===== config.mk =====
export PLATFORM = ihp-sg13g2
export DESIGN_NAME = mcu_mem_arbiter_flat
export DESIGN_NICKNAME = d
export VERILOG_FILES = /design/src/rtl/mcu_mem_arbiter_pkg.sv /design/src/rtl/mcu_mem_arbiter_if.sv /design/src/rtl/mcu_mem_arbiter_rr_picker.sv /design/src/rtl/mcu_mem_arbiter.sv /design/src/flat_wrapper.sv
export SDC_FILE = /design/constraint.sdc
export NUM_CORES = 1
export LEC_CHECK = 0
export BUFFER_PORTS_ARGS = -buffer_cell sg13g2_buf_1
export CAP_MARGIN = 20
export CELL_PAD_IN_SITES_DETAIL_PLACEMENT = 2
export CELL_PAD_IN_SITES_GLOBAL_PLACEMENT = 2
export CORE_ASPECT_RATIO = 1.1
export CORE_UTILIZATION = 30
export CTS_CLUSTER_DIAMETER = 50
export DETAILED_ROUTE_END_ITERATION = 8
export PLACE_DENSITY = 0.84
export REMOVE_ABC_BUFFERS = 1
export SYNTH_ARGS = -nofsm -noshare
export SYNTH_HDL_FRONTEND = slang
export SYNTH_SLANG_ARGS = --single-unit

===== constraint.sdc =====
create_clock -name clk -period 1.3 [get_ports clk]
set_clock_uncertainty 0.05 [all_clocks]
set_input_delay 0.065 -clock clk [delete_from_list [all_inputs] [get_ports clk]]
set_output_delay 0.065 -clock clk [all_outputs]
set_load 0.005 [all_outputs]

===== src/rtl/mcu_mem_arbiter_pkg.sv =====
// Shared definitions for the MCU data-memory arbiter: FSM state encoding and
// the req/ack protocol constants used by the arbiter and its round-robin picker.
package mem_arb_pkg;

   typedef enum logic [1:0] {
      ST_IDLE  = 2'd0,
      ST_ISSUE = 2'd1,
      ST_WAIT  = 2'd2,
      ST_RESP  = 2'd3
   } arb_state_e;

   localparam logic REQ_ACTIVE = 1'b1;
   localparam logic WE_WRITE   = 1'b1;

endpackage


===== src/rtl/mcu_mem_arbiter_if.sv =====
// Requester/memory bus of the MCU memory arbiter. The slave modport is the
// arbiter; the master modport is the requester + memory-macro side.
interface mcu_mem_arbiter_if #(
   parameter int N_REQ = 3,
   parameter int AW    = 8,
   parameter int DW    = 8
);
   logic [N_REQ-1:0]    req;
   logic [N_REQ-1:0]    we;
   logic [N_REQ*AW-1:0] addr;
   logic [N_REQ*DW-1:0] wdata;
   logic [N_REQ-1:0]    gnt;
   logic [N_REQ-1:0]    ack;
   logic [DW-1:0]       rdata;
   logic                err;
   logic                mem_en;
   logic                mem_we;
   logic [AW-1:0]       mem_addr;
   logic [DW-1:0]       mem_wdata;
   logic [DW-1:0]       mem_rdata;

   modport slave (
      input  req, we, addr, wdata, mem_rdata,
      output gnt, ack, rdata, err, mem_en, mem_we, mem_addr, mem_wdata
   );

   modport master (
      output req, we, addr, wdata, mem_rdata,
      input  gnt, ack, rdata, err, mem_en, mem_we, mem_addr, mem_wdata
   );
endinterface


===== src/rtl/mcu_mem_arbiter_rr_picker.sv =====
// Combinational round-robin picker: first asserted request at or after the
// pointer, wrapping from N_REQ-1 back to 0.
module rr_picker
   import mem_arb_pkg::*;
#(
   parameter int N_REQ = 3,
   parameter int IW    = 2
) (
   input  logic [N_REQ-1:0] i_req,
   input  logic [IW-1:0]    i_ptr,
   output logic             o_valid,
   output logic [IW-1:0]    o_owner
);
   int w_idx;

   // Scan from the farthest offset down so the nearest requester wins.
   always_comb begin
      o_valid = 1'b0;
      o_owner = '0;
      w_idx   = 0;
      for (int k = N_REQ - 1; k >= 0; k--) begin
         w_idx = (int'(i_ptr) + k) % N_REQ;
         if (i_req[w_idx] == REQ_ACTIVE) begin
            o_valid = 1'b1;
            o_owner = IW'(w_idx);
         end
      end
   end
endmodule


===== src/rtl/mcu_mem_arbiter.sv =====
// Round-robin arbiter sharing one fixed-latency single-port memory among N_REQ
// requesters. Optional address range check: define MEM_ARB_RANGE_CHECK_EN.
module mcu_mem_arbiter
   import mem_arb_pkg::*;
#(
   parameter int N_REQ     = 3,
   parameter int AW        = 8,
   parameter int DW        = 8,
   parameter int MEM_LAT   = 1,
   parameter int MEM_DEPTH = 256
) (
   input  logic              clk,
   input  logic              rst,
   mcu_mem_arbiter_if.slave  bus
);
   localparam int IW = $clog2(N_REQ);
   localparam int CW = $clog2(MEM_LAT + 1);
`ifdef MEM_ARB_RANGE_CHECK_EN
   localparam bit RANGE_EN = 1'b1;
`else
   localparam bit RANGE_EN = 1'b0;
`endif

   arb_state_e       r_state;
   logic [IW-1:0]    r_ptr;
   logic [IW-1:0]    r_owner;
   logic [CW-1:0]    r_cnt;
   logic [N_REQ-1:0] r_gnt;
   logic [N_REQ-1:0] r_ack;
   logic [DW-1:0]    r_rdata;
   logic             r_err;
   logic             r_mem_en;
   logic             r_mem_we;
   logic [AW-1:0]    r_mem_addr;
   logic [DW-1:0]    r_mem_wdata;

   logic             w_valid;
   logic [IW-1:0]    w_owner;
   logic [AW-1:0]    w_sel_addr;
   logic [DW-1:0]    w_sel_wdata;
   logic             w_oob;

   rr_picker #(.N_REQ(N_REQ), .IW(IW)) u_picker (
      .i_req   (bus.req),
      .i_ptr   (r_ptr),
      .o_valid (w_valid),
      .o_owner (w_owner)
   );

   assign w_sel_addr  = bus.addr[w_owner*AW +: AW];
   assign w_sel_wdata = bus.wdata[w_owner*DW +: DW];
   assign w_oob       = RANGE_EN && (32'(w_sel_addr) >= 32'(MEM_DEPTH));

   function automatic logic [N_REQ-1:0] onehot(input logic [IW-1:0] idx);
      onehot      = '0;
      onehot[idx] = 1'b1;
   endfunction

   always_ff @(posedge clk or negedge rst) begin
      if (!rst) begin
         r_state     <= ST_IDLE;
         r_ptr       <= '0;
         r_owner     <= '0;
         r_cnt       <= '0;
         r_gnt       <= '0;
         r_ack       <= '0;
         r_rdata     <= '0;
         r_err       <= 1'b0;
         r_mem_en    <= 1'b0;
         r_mem_we    <= 1'b0;
         r_mem_addr  <= '0;
         r_mem_wdata <= '0;
      end else begin
         case (r_state)
            ST_IDLE: begin
               if (w_valid) begin
                  r_owner <= w_owner;
                  r_gnt   <= onehot(w_owner);
                  // Out-of-range accesses never touch the memory.
                  if (w_oob) begin
                     r_state <= ST_RESP;
                  end else begin
                     r_state     <= ST_ISSUE;
                     r_mem_en    <= 1'b1;
                     r_mem_we    <= bus.we[w_owner];
                     r_mem_addr  <= w_sel_addr;
                     r_mem_wdata <= w_sel_wdata;
                  end
               end
            end
            ST_ISSUE: begin
               r_mem_en <= 1'b0;
               r_mem_we <= 1'b0;
               if (r_mem_we == WE_WRITE) begin
                  r_state <= ST_RESP;
                  r_ack   <= onehot(r_owner);
               end else begin
                  r_state <= ST_WAIT;
                  r_cnt   <= CW'(MEM_LAT);
               end
            end
            ST_WAIT: begin
               r_cnt <= r_cnt - 1'b1;
               if (r_cnt == CW'(1)) begin
                  r_rdata <= bus.mem_rdata;
                  r_ack   <= onehot(r_owner);
                  r_state <= ST_RESP;
               end
            end
            ST_RESP: begin
               // Entered without ack only from the range-error path: pulse it now.
               if (r_ack == '0) begin
                  r_ack <= onehot(r_owner);
                  r_err <= RANGE_EN;
               end else begin
                  r_ack   <= '0;
                  r_gnt   <= '0;
                  r_err   <= 1'b0;
                  r_ptr   <= (r_owner == IW'(N_REQ - 1)) ? '0 : r_owner + 1'b1;
                  r_state <= ST_IDLE;
               end
            end
            default: r_state <= ST_IDLE;
         endcase
      end
   end

   assign bus.gnt       = r_gnt;
   assign bus.ack       = r_ack;
   assign bus.rdata     = r_rdata;
   assign bus.err       = RANGE_EN ? r_err : 1'b0;
   assign bus.mem_en    = r_mem_en;
   assign bus.mem_we    = r_mem_we;
   assign bus.mem_addr  = r_mem_addr;
   assign bus.mem_wdata = r_mem_wdata;
endmodule


===== src/flat_wrapper.sv =====
// flat-port wrapper written by rule: the top's interface ports become plain ports
module mcu_mem_arbiter_flat import mem_arb_pkg::*;
#(
   parameter int N_REQ     = 3,
   parameter int AW        = 8,
   parameter int DW        = 8,
   parameter int MEM_LAT   = 1,
   parameter int MEM_DEPTH = 256
)
  (clk, rst, bus_req, bus_we, bus_addr, bus_wdata, bus_mem_rdata, bus_gnt, bus_ack, bus_rdata, bus_err, bus_mem_en, bus_mem_we, bus_mem_addr, bus_mem_wdata);
  mcu_mem_arbiter_if #(.N_REQ(N_REQ), .AW(AW), .DW(DW)) bus_i ();
  input  logic clk;
  input  logic rst;
  input wire logic [$bits(bus_i.req)-1:0] bus_req;
  input wire logic [$bits(bus_i.we)-1:0] bus_we;
  input wire logic [$bits(bus_i.addr)-1:0] bus_addr;
  input wire logic [$bits(bus_i.wdata)-1:0] bus_wdata;
  input wire logic [$bits(bus_i.mem_rdata)-1:0] bus_mem_rdata;
  output wire logic [$bits(bus_i.gnt)-1:0] bus_gnt;
  output wire logic [$bits(bus_i.ack)-1:0] bus_ack;
  output wire logic [$bits(bus_i.rdata)-1:0] bus_rdata;
  output wire logic [$bits(bus_i.err)-1:0] bus_err;
  output wire logic [$bits(bus_i.mem_en)-1:0] bus_mem_en;
  output wire logic [$bits(bus_i.mem_we)-1:0] bus_mem_we;
  output wire logic [$bits(bus_i.mem_addr)-1:0] bus_mem_addr;
  output wire logic [$bits(bus_i.mem_wdata)-1:0] bus_mem_wdata;
  assign bus_i.req = bus_req;
  assign bus_i.we = bus_we;
  assign bus_i.addr = bus_addr;
  assign bus_i.wdata = bus_wdata;
  assign bus_i.mem_rdata = bus_mem_rdata;
  assign bus_gnt = bus_i.gnt;
  assign bus_ack = bus_i.ack;
  assign bus_rdata = bus_i.rdata;
  assign bus_err = bus_i.err;
  assign bus_mem_en = bus_i.mem_en;
  assign bus_mem_we = bus_i.mem_we;
  assign bus_mem_addr = bus_i.mem_addr;
  assign bus_mem_wdata = bus_i.mem_wdata;
  mcu_mem_arbiter #(.N_REQ(N_REQ), .AW(AW), .DW(DW), .MEM_LAT(MEM_LAT), .MEM_DEPTH(MEM_DEPTH)) u_core (.clk(clk), .rst(rst), .bus(bus_i));
endmodule

# Word-level counts from Yosys, hierarchy flattened
# Cells that the tools add are included.
dict set report totals {
  latch_bits 0
  rom_bits 0
  mem_count 0
  ram_bits 0
  elab_cells 93
  reg_bits 39
}
dict set report classes {
  mux 40
  bitwise 1
  add_sub_neg 4
  magnitude_cmp 7
  reduce_logical 16
  n_div 3
  n_shift 2
  n_mul 0
  n_eq_ne 9
}
# operator n
set ops {}
lappend ops {{32-bit by 4-bit less-than comparator with 1-bit output (second input constant)} 3}
lappend ops {{32-bit by 3-bit modulo with 32-bit output (second input constant)} 2}
lappend ops {{24-bit by 6-bit indexed part select with 8-bit output} 2}
lappend ops {{3-bit by 3-bit modulo with 32-bit output (second input constant)} 1}
lappend ops {{1-bit two-way mux} 16}
lappend ops {{3-bit two-way mux} 5}
lappend ops {{2-bit two-way mux} 7}
lappend ops {{2-bit AND reduction} 5}
lappend ops {{3-bit case mux with 3 select lines} 1}
lappend ops {{3-bit AND reduction} 3}
lappend ops {{1-bit binary-select mux with 2-bit select} 4}
lappend ops {{2-bit case mux with 4 select lines} 1}
lappend ops {{2-bit == test (second input constant)} 3}
lappend ops {{2-bit by 3-bit less-than comparator with 1-bit output (second input constant)} 2}
lappend ops {{2-bit inequality test (second input constant)} 3}
lappend ops {{1-bit case mux with 2 select lines} 3}
lappend ops {{3-bit case mux with 2 select lines} 1}
lappend ops {{2-bit nonzero test} 3}
lappend ops {{1-bit demux with 2-bit select} 2}
lappend ops {{2-bit by 1-bit >= comparator with 1-bit output (second input constant)} 2}
lappend ops {{2-bit by 1-bit inequality test with 1-bit output (second input constant)} 2}
lappend ops {{2-bit by 1-bit adder with 3-bit output (second input constant)} 1}
lappend ops {{2-bit by 2-bit adder with 3-bit output (second input constant)} 1}
lappend ops {{3-bit zero test} 1}
lappend ops {{other kinds (7)} 8}

# Depth between registers and ports, before layout
# Gate-level depths: netlist of the first run.
dict set report logic_depth {
  depth_word 14
  ltp_mapped 7
  depth_no_buf 5
}

# By module
# From an unflattened synthesis of the first run, not the netlist that was laid out.
dict set report unflattened {
  hier_cells 191
  area_unflattened_um2 3675.3
}
# module cells_each instances area_per_inst_um2 seq_area_each_um2
set modules_own_cells {}
lappend modules_own_cells {mcu_mem_arbiter 181 1 3575.5 1910.6}
lappend modules_own_cells {rr_picker 10 1 99.8 0.0}

# Worst setup path after synthesis of the first run
# No wires, ideal clock.
dict set report synth_path {
  path_type {reg-to-reg}
  start {register u_core.r_state[1]}
  end {register u_core.r_mem_wdata[2], in the netlist u_core.bus.mem_wdata[2]}
  setup_time_ps 125
  path_buffers 2
  period_less_slack_ps 1022
  path_slack_ps 278
  required_ps 1125
  path_stages_with_launch 8
  arrival_time_ps 848
  path_cell_list {dfrbpq_1 nor2_2 nor2b_2 buf_8 nand2_2 buf_4 a221oi_1 nor3_1}
}
dict set report synth_via {
  elab_chain_cells 2
}
# item line_no
set synth_rtl {}
lappend synth_rtl {{start: declaration} mcu_mem_arbiter.sv:24} ;# arb_state_e r_state;
lappend synth_rtl {{start signal: assignment} mcu_mem_arbiter.sv:61} ;# r_state <= ST_IDLE;
lappend synth_rtl {{start signal: assignment} mcu_mem_arbiter.sv:81} ;# r_state <= ST_RESP;
lappend synth_rtl {{start signal: assignment} mcu_mem_arbiter.sv:83} ;# r_state <= ST_ISSUE;
lappend synth_rtl {{2-bit zero test} mcu_mem_arbiter.sv:74} ;# case (r_state)
lappend synth_rtl {{2-bit AND reduction (no line)} --}
lappend synth_rtl {{end signal: assignment} mcu_mem_arbiter.sv:87} ;# r_mem_wdata <= w_sel_wdata;
lappend synth_rtl {{end: declaration} mcu_mem_arbiter.sv:35} ;# logic [DW-1:0] r_mem_wdata;
# No other way between the ends.
# A chain may end at the register's enable or synchronous reset.

# Worst setup path after layout of the first run
dict set report layout_path {
  start {register u_core.r_ptr[1]}
  end {register u_core.r_mem_addr[1], in the netlist u_core.bus.mem_addr[1]}
}
dict set report layout_via {
  elab_chain_cells 9
  word_cells_on_any_way 22
  classes_between {add/sub: 2; div: 3; shift: 1; mux: 15; reduce/logical: 1}
}
# item line_no
set layout_rtl {}
lappend layout_rtl {{start: declaration} mcu_mem_arbiter.sv:25} ;# logic [IW-1:0] r_ptr;
lappend layout_rtl {{start signal: assignment} mcu_mem_arbiter.sv:119} ;# r_ptr <= (r_owner == IW'(N_REQ - 1)) ? '0 : r_owner + 1'b1;
lappend layout_rtl {{2-bit by 2-bit adder with 3-bit output} mcu_mem_arbiter_rr_picker.sv:22} ;# w_idx = (int'(i_ptr) + k) % N_REQ;
lappend layout_rtl {{32-bit by 3-bit modulo with 32-bit output} mcu_mem_arbiter_rr_picker.sv:22}
lappend layout_rtl {{1-bit binary-select mux with 2-bit select} mcu_mem_arbiter_rr_picker.sv:23} ;# if (i_req[w_idx] == REQ_ACTIVE) begin
lappend layout_rtl {{1-bit two-way mux (not written as such) (2 in series)} mcu_mem_arbiter_rr_picker.sv:23}
lappend layout_rtl {{2-bit two-way mux / 1-bit two-way mux (equally long branches) (3 in series)} mcu_mem_arbiter_rr_picker.sv:23}
lappend layout_rtl {{24-bit by 6-bit indexed part select with 8-bit output / 2-bit AND reduction (equally long branches)} --}
lappend layout_rtl {{end signal: assignment} mcu_mem_arbiter.sv:86} ;# r_mem_addr <= w_sel_addr;
lappend layout_rtl {{end: declaration} mcu_mem_arbiter.sv:34} ;# logic [AW-1:0] r_mem_addr;
# Several ways; a longest one is shown, not always the timed one. The select of a mux whose other input is x is not followed.

==> impl_metrics.env, run 1 <==
export IMPL_hold_viol_final=0
export IMPL_critPathRequiredTime_ns=1.34
export IMPL_crit_fanout=6
export IMPL_maxCapViolations=0
export IMPL_synth_area_um2=3640
export IMPL_dieArea_um2=21100
export IMPL_rsz0062_at_grt="yes"
export IMPL_p_comb_share_pct=31.2
export IMPL_outcome="complete, no violations"
export IMPL_reg2reg_slack_ns=0.09
export IMPL_cts_buffers=9
export IMPL_layout_min_cycle_time_ns=1.21
export IMPL_yosys_area_top_type="dfrbpq_1"
export IMPL_worstSkewPairLatency_ns=0.23
export IMPL_first_pass_iters=4
export IMPL_drc=0
export IMPL_htreeDepth=3
export IMPL_p_sw_mw=1.27
export IMPL_synth_cell_type_count=27
export IMPL_internal_power_mw=3.32
export IMPL_worstMarginPinSlew_ns=0.301
export IMPL_setup_viol=0
export IMPL_wl_um=10500
export IMPL_chipWidth_um=140
export IMPL_yosysWarnings=1
export IMPL_power_frac_clock_pct=11.6
export IMPL_pre_cts_ws_ns=0.0325
export IMPL_clock_root_buffer="buf_4"
export IMPL_grt_max_degree=9
export IMPL_cts_max_path_buffers=2
export IMPL_slew_limit_headroom_pct=88.0
export IMPL_core_um2=11900
export IMPL_postRouteAntennaNets=0
export IMPL_synth_flop_cell="dfrbpq_1"
export IMPL_power_leakage_nw=459
export IMPL_n_tap_cell=0
export IMPL_final_area_um2=4700
export IMPL_clock_fmax_ghz=0.824
export IMPL_routedWlPerCell_um=30.9
export IMPL_worst_setup_path_type="flop to flop"
export IMPL_ys_ff_latch=39
export IMPL_ir_worst_vdd_mv=8.06
export IMPL_synth_top_area_share_pct=52.4
export IMPL_fin_crit_sh_pct=93.4
export IMPL_arrival_ns=1.26
export IMPL_tritoncts="done"
export IMPL_maxSlewViolCount=0
export IMPL_rows=30
export IMPL_drive_gt1_share_pct=7.06
export IMPL_via_per_inst=5.86
export IMPL_syn_area_per_cell_um2=17.2
export IMPL_die_h_um=151
export IMPL_areaGrowthSynthToFinish_pct=29.0
export IMPL_nets=405
export IMPL_track_usage_pct=6.92
export IMPL_start_kind="flop"
export IMPL_grt_pass1_wl_um=16000
export IMPL_clk_pin_slew_worst_paths_ns=0.04
export IMPL_hold_path_class="input port to flop"
export IMPL_start_util_pct=30.7
export IMPL_io_pins=97
export IMPL_synth_top_cells_by_area="dfrbpq_1, nor3_1, a221oi_1"
export IMPL_grt_ovfl_total=0
export IMPL_drt_iter0_markers=110
export IMPL_io_buffer_count=95
export IMPL_yosysSeqAreaShare_pct=52.4
export IMPL_drv_fanout=0
export IMPL_layout_setup_ws_ns=0.0863
export IMPL_n_antenna_cell=0
export IMPL_synth_cells=212
export IMPL_seq_power_share_pct=57.2
export IMPL_dr_total_vias=1992
export IMPL_end_kind="flop"
export IMPL_place_gp_congestion=0.581
export IMPL_grt_pass1_vias=2249
export IMPL_numClockSinks=39
export IMPL_switching_share_pct=27.6
export IMPL_placed_area_um2=4410
export IMPL_dp_hpwl_um=8570
export IMPL_antenna_found_initial=0
export IMPL_p_per_area_nw_per_um2=978
registers in the layout (all words and copies together) (netlist names), 2 cells and up:
name	count
u_core.bus.mem_wdata	8
u_core.r_state	2
u_core.bus.rdata	8
u_core.r_ptr	2
u_core.r_owner	2
u_core.bus.gnt	3
u_core.bus.ack	3
u_core.bus.mem_addr	8
cells in the mapped netlist, drive strengths merged (6+ instances only):
library cell / number
o21ai: 15
nor2: 24
buf: 13
mux2: 10
nand3: 8
nand2b: 19
nor3: 34
nand2: 10
inv: 6
nor2b: 6
a221oi: 16
dfrbpq: 39
layer usage:
metal	wire, um	global-route usage (%)	part of all wire, %
Metal2	5870	18.4	56
Metal5	0	0	0
Metal3	4540	10.4	43
Metal4	92	0	0.88
worst max-delay path, cell delays in order (launching register included):
cell	delay (ns)
dfrbpq_1	0.24
nand2b_1	0.11
a21oi_1	0.07
o21ai_1	0.20
buf_1	0.17
a221oi_1	0.11
nor3_1	0.13
cell type report:
class                           count  area [um2]
Inverter                            6        32.7
Clock inverter                      1        5.44
Sequential cell                    39        1910
Multi-Input combinational cell    153        1540
Tie cell                            1        7.26
Fill cell                         823        7170
Clock buffer                        9         131
Timing Repair Buffer              131        1070
worst paths after layout:
path | from | end | cells after the start
hold / removal | bus_wdata[3] | u_core.bus.mem_wdata[3] | 3
min in group asynchronous | rst | u_core.r_ptr[1] | 1
max in group asynchronous | rst | u_core.bus.mem_addr[7] | 3
setup / recovery | u_core.r_ptr[1] | u_core.bus.mem_addr[1] | 6
setup reg to reg | u_core.r_ptr[1] | u_core.bus.mem_addr[1] | 6
hold reg to reg | u_core.bus.gnt[1] | u_core.bus.gnt[1] | 2
stage by stage:
stage | total power [mW] | std cells | setup TNS, ns | utilization [%] | hold slack (ns)
detailed placement | 4.07 | 321 | 0 | 37.2 | 0.210
finish | 4.59 | 340 | 0 | 39.6 | 0.0119
global placement | 4.00 | 321 | 0 | 37.2 | 0.206
floorplan | 3.36 | 199 | -0.355 | - | 0.112
CTS | 4.63 | 339 | 0 | 39.4 | 0.00161
global route | 4.91 | 340 | -0.0304 | 39.6 | 0.00793
cell usage in the layout (no fill, tap or decap), types with 6 or more instances in the layout:
master	count
nor2_1	23
nand3_1	8
inv_1	7
buf_2	6
buf_1	113
mux2_1	10
o21ai_1	15
nand2_1	9
dlygate4sd3_1	8
nand2b_1	19
buf_4	12
dfrbpq_1	39
nor3_1	33
a221oi_1	16
repair_timing:
item / 4_1_cts / 5_1_grt
setup buffers: 0 / 1
hold endpoints to repair: 8 / 0
hold buffers: 8 / 0
endpoints found under the setup margin: 0 / 15
resized for setup: 0 / 6
power groups by stage:
stage	logic (mW)	registers (mW)	clock network, mW
floorplan	0.751	2.61	0
global placement	1.37	2.63	0
detailed placement	1.42	2.65	0
CTS	1.44	2.63	0.554
global route	1.63	2.68	0.604
finish	1.43	2.63	0.535
logic make-up after synthesis:
family	count (synthesis)	synth area share, %
multiplexers	10	4.98
AND/OR/NAND/NOR	107	25.7
buffers and inverters	19	5.18
flip-flops	39	52.4
AO/OA/AOI/OAI	36	11.5
other	1	0.199
Power figures use the tool's default switching activity.
==> run 2, diff against run 1 <==
Settings changed: CORE_UTILIZATION 30 to 27, PLACE_DENSITY 0.84 to 0.8.
Clock period 1.3 ns to 1.05 ns, I/O delays scaled along.
==> run 2 against run 1 <==
Against the previous run:
- the run now ends with negative setup slack unresolved
- cell count grew 12%
- power grew 36%
- sequential power up 24%
- die area rose by 8.4%
- sequential share of layout area is 5.8 points lower
- largest power group unchanged
==> impl_metrics.env, run 2 (synthesis results as in run 1) <==
export IMPL_critPathRequiredTime_ns=1.11
export IMPL_routedWlPerCell_um=30.5
export IMPL_grt_ovfl_total=0
export IMPL_areaGrowthSynthToFinish_pct=51.0
export IMPL_whs_ns=0.00599
export IMPL_layout_setup_ws_ns=-0.151
export IMPL_chipWidth_um=146
export IMPL_postRouteAntennaNets=0
export IMPL_grt_pass1_wl_um=16900
export IMPL_outcome="complete, but fails checks"
export IMPL_pre_cts_ws_ns=-0.115
export IMPL_hold_path_class="input port to flop"
export IMPL_antenna_found_initial=0
export IMPL_tritoncts="done"
export IMPL_dieArea_um2=22900
export IMPL_power_leakage_nw=489
export IMPL_worstMarginPinSlew_ns=0.223
export IMPL_mostFrequentLayoutCell="buf_1"
export IMPL_dp_hpwl_um=8920
export IMPL_arrival_ns=1.26
export IMPL_holdCritStartpoint="bus_wdata[11]"
export IMPL_core_um2=12900
export IMPL_drc=0
export IMPL_worst_setup_path_type="flop to flop"
export IMPL_crit_start="u_core.r_ptr[1]"
export IMPL_rsz0062_at_grt="yes"
export IMPL_n_tap_cell=0
export IMPL_first_pass_iters=4
export IMPL_clock_fmax_ghz=0.832
export IMPL_start_util_pct=28.2
export IMPL_slew_limit_headroom_pct=91.1
export IMPL_reg2reg_from="u_core.r_ptr[1]"
export IMPL_drive_gt1_share_pct=18.7
export IMPL_die_h_um=157
export IMPL_p_per_area_nw_per_um2=1140
export IMPL_dr_total_vias=2175
export IMPL_hold_viol_final=0
export IMPL_mostFrequentLayoutCells="buf_1, dfrbpq_1, nor3_2, nor2_1, dlygate4sd3_1"
export IMPL_layout_min_cycle_time_ns=1.20
export IMPL_numClockSinks=39
export IMPL_fin_crit_sh_pct=114
export IMPL_placed_area_um2=4600
export IMPL_start_kind="flop"
export IMPL_drt_iter0_markers=79
export IMPL_grt_pass1_vias=2409
export IMPL_clock_root_buffer="buf_4"
export IMPL_final_area_um2=5500
export IMPL_end_kind="flop"
export IMPL_cts_max_path_buffers=2
export IMPL_place_gp_congestion=0.561
export IMPL_maxSlewViolCount=0
export IMPL_n_antenna_cell=0
export IMPL_worstSkewPairLatency_ns=0.23
export IMPL_clk_pin_slew_worst_paths_ns=0.05
export IMPL_via_per_inst=5.72
export IMPL_fillers=880
export IMPL_htreeDepth=3
export IMPL_failed_checks="negative setup slack"
export IMPL_maxCapViolations=0
export IMPL_drv_fanout=0
export IMPL_rows=31
export IMPL_setup_viol=17
export IMPL_cts_buffers=9
export IMPL_ir_worst_vdd_mv=11.6
export IMPL_final_setup_tns_ns=-1.83
export IMPL_crit_fanout=7
export IMPL_nets=445
export IMPL_power_mw=6.26
export IMPL_io_buffer_count=95
export IMPL_wl_um=11600
export IMPL_grt_max_degree=9
export IMPL_io_pins=97
export IMPL_track_usage_pct=6.74
==> run 2: changes by cell type in the layout (fill, tap and decap cells not counted), moves of 2 or more <==
cell | previous run | this run
nand2_1 | 9 | 7
dfrbpq_1 | 39 | 36
dlygate4sd3_1 | 8 | 19
buf_8 | 1 | 12
buf_2 | 6 | 12
nor3_1 | 33 | 11
buf_1 | 113 | 124
nor3_2 | 1 | 23
nand2_2 | 1 | 3
dfrbpq_2 | 0 | 3
==> run 2: worst max-delay path, cell delays in order (launching register included) <==
cell and delay (ns):
dfrbpq_2 0.21, nand2b_1 0.10, buf_1 0.09, nand3_1 0.15
nor2b_2 0.15, buf_8 0.09, buf_16 0.08, nor3_1 0.11
nor3_1 0.06
==> run 2: cell type report <==
cell class	count	area, um2	share of cell area, %
clock buffer	9	131	2.37
clock inverter	1	5.44	0.0989
inverter	6	32.7	0.594
multi-input combinational	153	1720	31.2
sequential	39	1920	34.8
tie	1	7.26	0.132
timing repair buffer	171	1690	30.7
==> run 2: final timing paths <==
check / to / slack, ns / cells past startpoint
worst max-delay path: u_core.bus.mem_addr[7] / -0.15 / 8
worst min-delay path: u_core.bus.mem_wdata[3] / 0.006 / 3
worst max register to register: u_core.bus.mem_addr[7] / -0.15 / 8
worst min register to register: u_core.bus.gnt[0] / 0.24 / 2
max in group asynchronous: u_core.bus.rdata[0] / 0.54 / 2
min in group asynchronous: u_core.bus.mem_addr[0] / 0.12 / 1
==> run 2: per-stage QoR <==
step                      std cells  util, %
after floorplan                 199        -
after global placement          340     35.6
after global routing            380     42.5
after detailed placement        340     35.6
after CTS                       374     39.8
final                           380     42.5
==> run 2: power breakdown <==
group	total (mW)	internal [mW]	switching (mW)
Combinational	2.35	1.23	1.12
Clock	0.661	0.317	0.343
Sequential	3.26	2.98	0.280
Total	6.26	4.52	1.74
==> run 2: what timing repair did <==
action / 4_1_cts / 5_1_grt
gates resized for setup: 16 / 36
setup buffers: 7 / 5
gates cloned: 0 / 0
hold endpoints to repair: 17 / 2
pin swaps: 20 / 17
endpoints found under the setup margin: 25 / 27
hold buffers: 17 / 2
==> run 2: layer usage <==
layer | GRT usage (%) | wire length [um] | vias up
Metal1 | - | - | 1125
Metal2 | 18.3 | 6750 | 1029
Metal3 | 9.84 | 4720 | 21
Metal4 | 0 | 135 | 0
Metal5 | 0 | 0 | -
==> run 3, diff against run 2 <==
Settings changed: SETUP_SLACK_MARGIN from default to 0.05.
==> run 3 against run 2 <==
Against the previous run:
- the run still ends with negative setup slack unresolved
- sequential cell count did not move
- sequential power barely moved
- register-to-register slack barely moved
- largest cell class unchanged
- die area did not move
- hold slack got worse by 0.00083 ns
- non-clock buffer count did not move
- wire length barely moved
- count of clock-buffer cells in the layout did not move
- cell count did not move
==> impl_metrics.env, run 3 (synthesis results as in run 1) <==
export IMPL_via_per_inst=5.67
export IMPL_worstSkewPairLatency_ns=0.23
export IMPL_power_mw=6.27
export IMPL_fillers=879
export IMPL_fin_crit_sh_pct=114
export IMPL_dp_hpwl_um=8920
export IMPL_seq_area_um2=1920
export IMPL_hold_path_class="input port to flop"
export IMPL_place_gp_congestion=0.561
export IMPL_drc=0
export IMPL_hold_viol_final=0
export IMPL_chipWidth_um=146
export IMPL_setup_viol=17
export IMPL_io_buffer_count=95
export IMPL_nets=445
export IMPL_grt_pass1_vias=2409
export IMPL_core_um2=12900
export IMPL_dieArea_um2=22900
export IMPL_wl_um=11600
export IMPL_clock_root_buffer="buf_4"
export IMPL_htreeDepth=3
export IMPL_critPathMaxStageDelay_ns=0.21
export IMPL_worstMarginPinSlew_ns=0.223
export IMPL_mostFrequentLayoutCells="buf_1, dfrbpq_1, nor3_2, nor2_1, dlygate4sd3_1"
export IMPL_first_pass_iters=4
export IMPL_dr_total_vias=2154
export IMPL_grt_pass1_wl_um=16900
export IMPL_reg2reg_slack_ns=-0.15
export IMPL_cp_common_cell="nor3_1"
export IMPL_grt_ovfl_total=0
export IMPL_switching_share_pct=27.8
export IMPL_clock_fmax_ghz=0.834
export IMPL_p_comb_share_pct=37.5
export IMPL_outcome="complete, but fails checks"
export IMPL_drt_iter0_markers=71
export IMPL_worst_setup_path_type="flop to flop"
export IMPL_slew_limit_headroom_pct=91.1
export IMPL_io_pins=97
export IMPL_start_util_pct=28.2
export IMPL_clk_pin_slew_worst_paths_ns=0.05
export IMPL_internal_power_mw=4.53
export IMPL_critical_path_buf_inv_count=3
export IMPL_ir_worst_vdd_mv=11.6
export IMPL_mostFrequentLayoutCell="buf_1"
export IMPL_routedWlPerCell_um=30.6
export IMPL_path_delay_family="simple AND/OR/NAND/NOR gates"
export IMPL_track_usage_pct=6.74
export IMPL_seq_power_share_pct=52.0
export IMPL_n_tap_cell=0
export IMPL_antenna_found_initial=0
export IMPL_cts_max_path_buffers=2
export IMPL_p_per_area_nw_per_um2=1140
export IMPL_n_antenna_cell=0
export IMPL_finish_utilization_pct=42.6
export IMPL_arrival_ns=1.26
export IMPL_rows=31
export IMPL_maxCapViolations=0
export IMPL_final_setup_tns_ns=-1.80
export IMPL_crit_fanout=7
export IMPL_numClockSinks=39
export IMPL_drv_fanout=0
export IMPL_postRouteAntennaNets=0
export IMPL_tritoncts="done"
export IMPL_multiInputGateArea_um2=1720
export IMPL_grt_max_degree=9
export IMPL_drive_gt1_share_pct=18.9
export IMPL_slowest_stage="dfrbpq_2"
export IMPL_failed_checks="negative setup slack"
export IMPL_maxSlewViolCount=0
export IMPL_cts_buffers=9
export IMPL_layout_min_cycle_time_ns=1.20
export IMPL_power_leakage_nw=489
export IMPL_critPathRequiredTime_ns=1.11
export IMPL_crit_chain="nand2b_1, buf_1, nand3_1, nor2b_2, buf_8, buf_16, nor3_1, nor3_1"
export IMPL_areaGrowthSynthToFinish_pct=51.1
export IMPL_die_h_um=157
export IMPL_end_kind="flop"
export IMPL_rsz0062_at_grt="yes"
export IMPL_power_frac_clock_pct=10.6
export IMPL_start_kind="flop"
export IMPL_layout_setup_ws_ns=-0.149
export IMPL_pre_cts_ws_ns=-0.115
export IMPL_p_sw_mw=1.75
## run 3: through the flow
step | hold WS [ns] | cell area (um2) | cells
after floorplan | 0.0995 | 3490 | 199
after global placement | 0.196 | 4600 | 340
after detailed placement | 0.200 | 4600 | 340
after CTS | 0.000601 | 5150 | 374
after global routing | 0.00301 | 5500 | 380
final | 0.00516 | 5500 | 380
## run 3: final cells by class
cell class	count	area share [%]
timing repair buffer	171	30.7
inverter	6	0.593
multi-input combinational	153	31.3
tie	1	0.132
sequential	39	34.8
clock inverter	1	0.0989
clock buffer	9	2.37
## run 3: worst paths after layout
kind / to / cells after the start / start
worst max-delay path: u_core.bus.mem_addr[7] / 8 / u_core.r_ptr[1]
worst min-delay path: u_core.bus.mem_wdata[3] / 3 / bus_wdata[11]
worst max register to register: u_core.bus.mem_addr[7] / 8 / u_core.r_ptr[1]
worst min register to register: u_core.bus.gnt[0] / 2 / u_core.bus.gnt[0]
max in group asynchronous: u_core.bus.rdata[0] / 2 / rst
min in group asynchronous: u_core.bus.mem_addr[0] / 1 / rst
## run 3: routing by layer
metal   global-route usage [%]  wire (um)
Metal4                       0        111
Metal5                       0          0
Metal3                    9.84       4710
Metal2                    18.3       6800
## run 3: power groups by stage
stage | clock, mW | combinational (mW) | sequential, mW
CTS | 0.680 | 2.06 | 3.25
detailed placement | 0 | 1.91 | 3.27
floorplan | 0 | 0.930 | 3.24
finish | 0.662 | 2.35 | 3.26
global placement | 0 | 1.86 | 3.23
global route | 0.733 | 2.62 | 3.32
## run 3: what timing repair did
item	CTS	global route
setup buffers	7	5
endpoints found under the setup margin	27	31
pin swaps	20	18
resized for setup	16	37
hold endpoints to repair	17	2
hold buffers	17	2
## run 3: worst reg2reg max path: stages (launching register included)
cell and delay (ns):
dfrbpq_2 0.21, nand2b_1 0.10, buf_1 0.09, nand3_1 0.15
nor2b_2 0.15, buf_8 0.09, buf_16 0.08, nor3_1 0.11
nor3_1 0.06
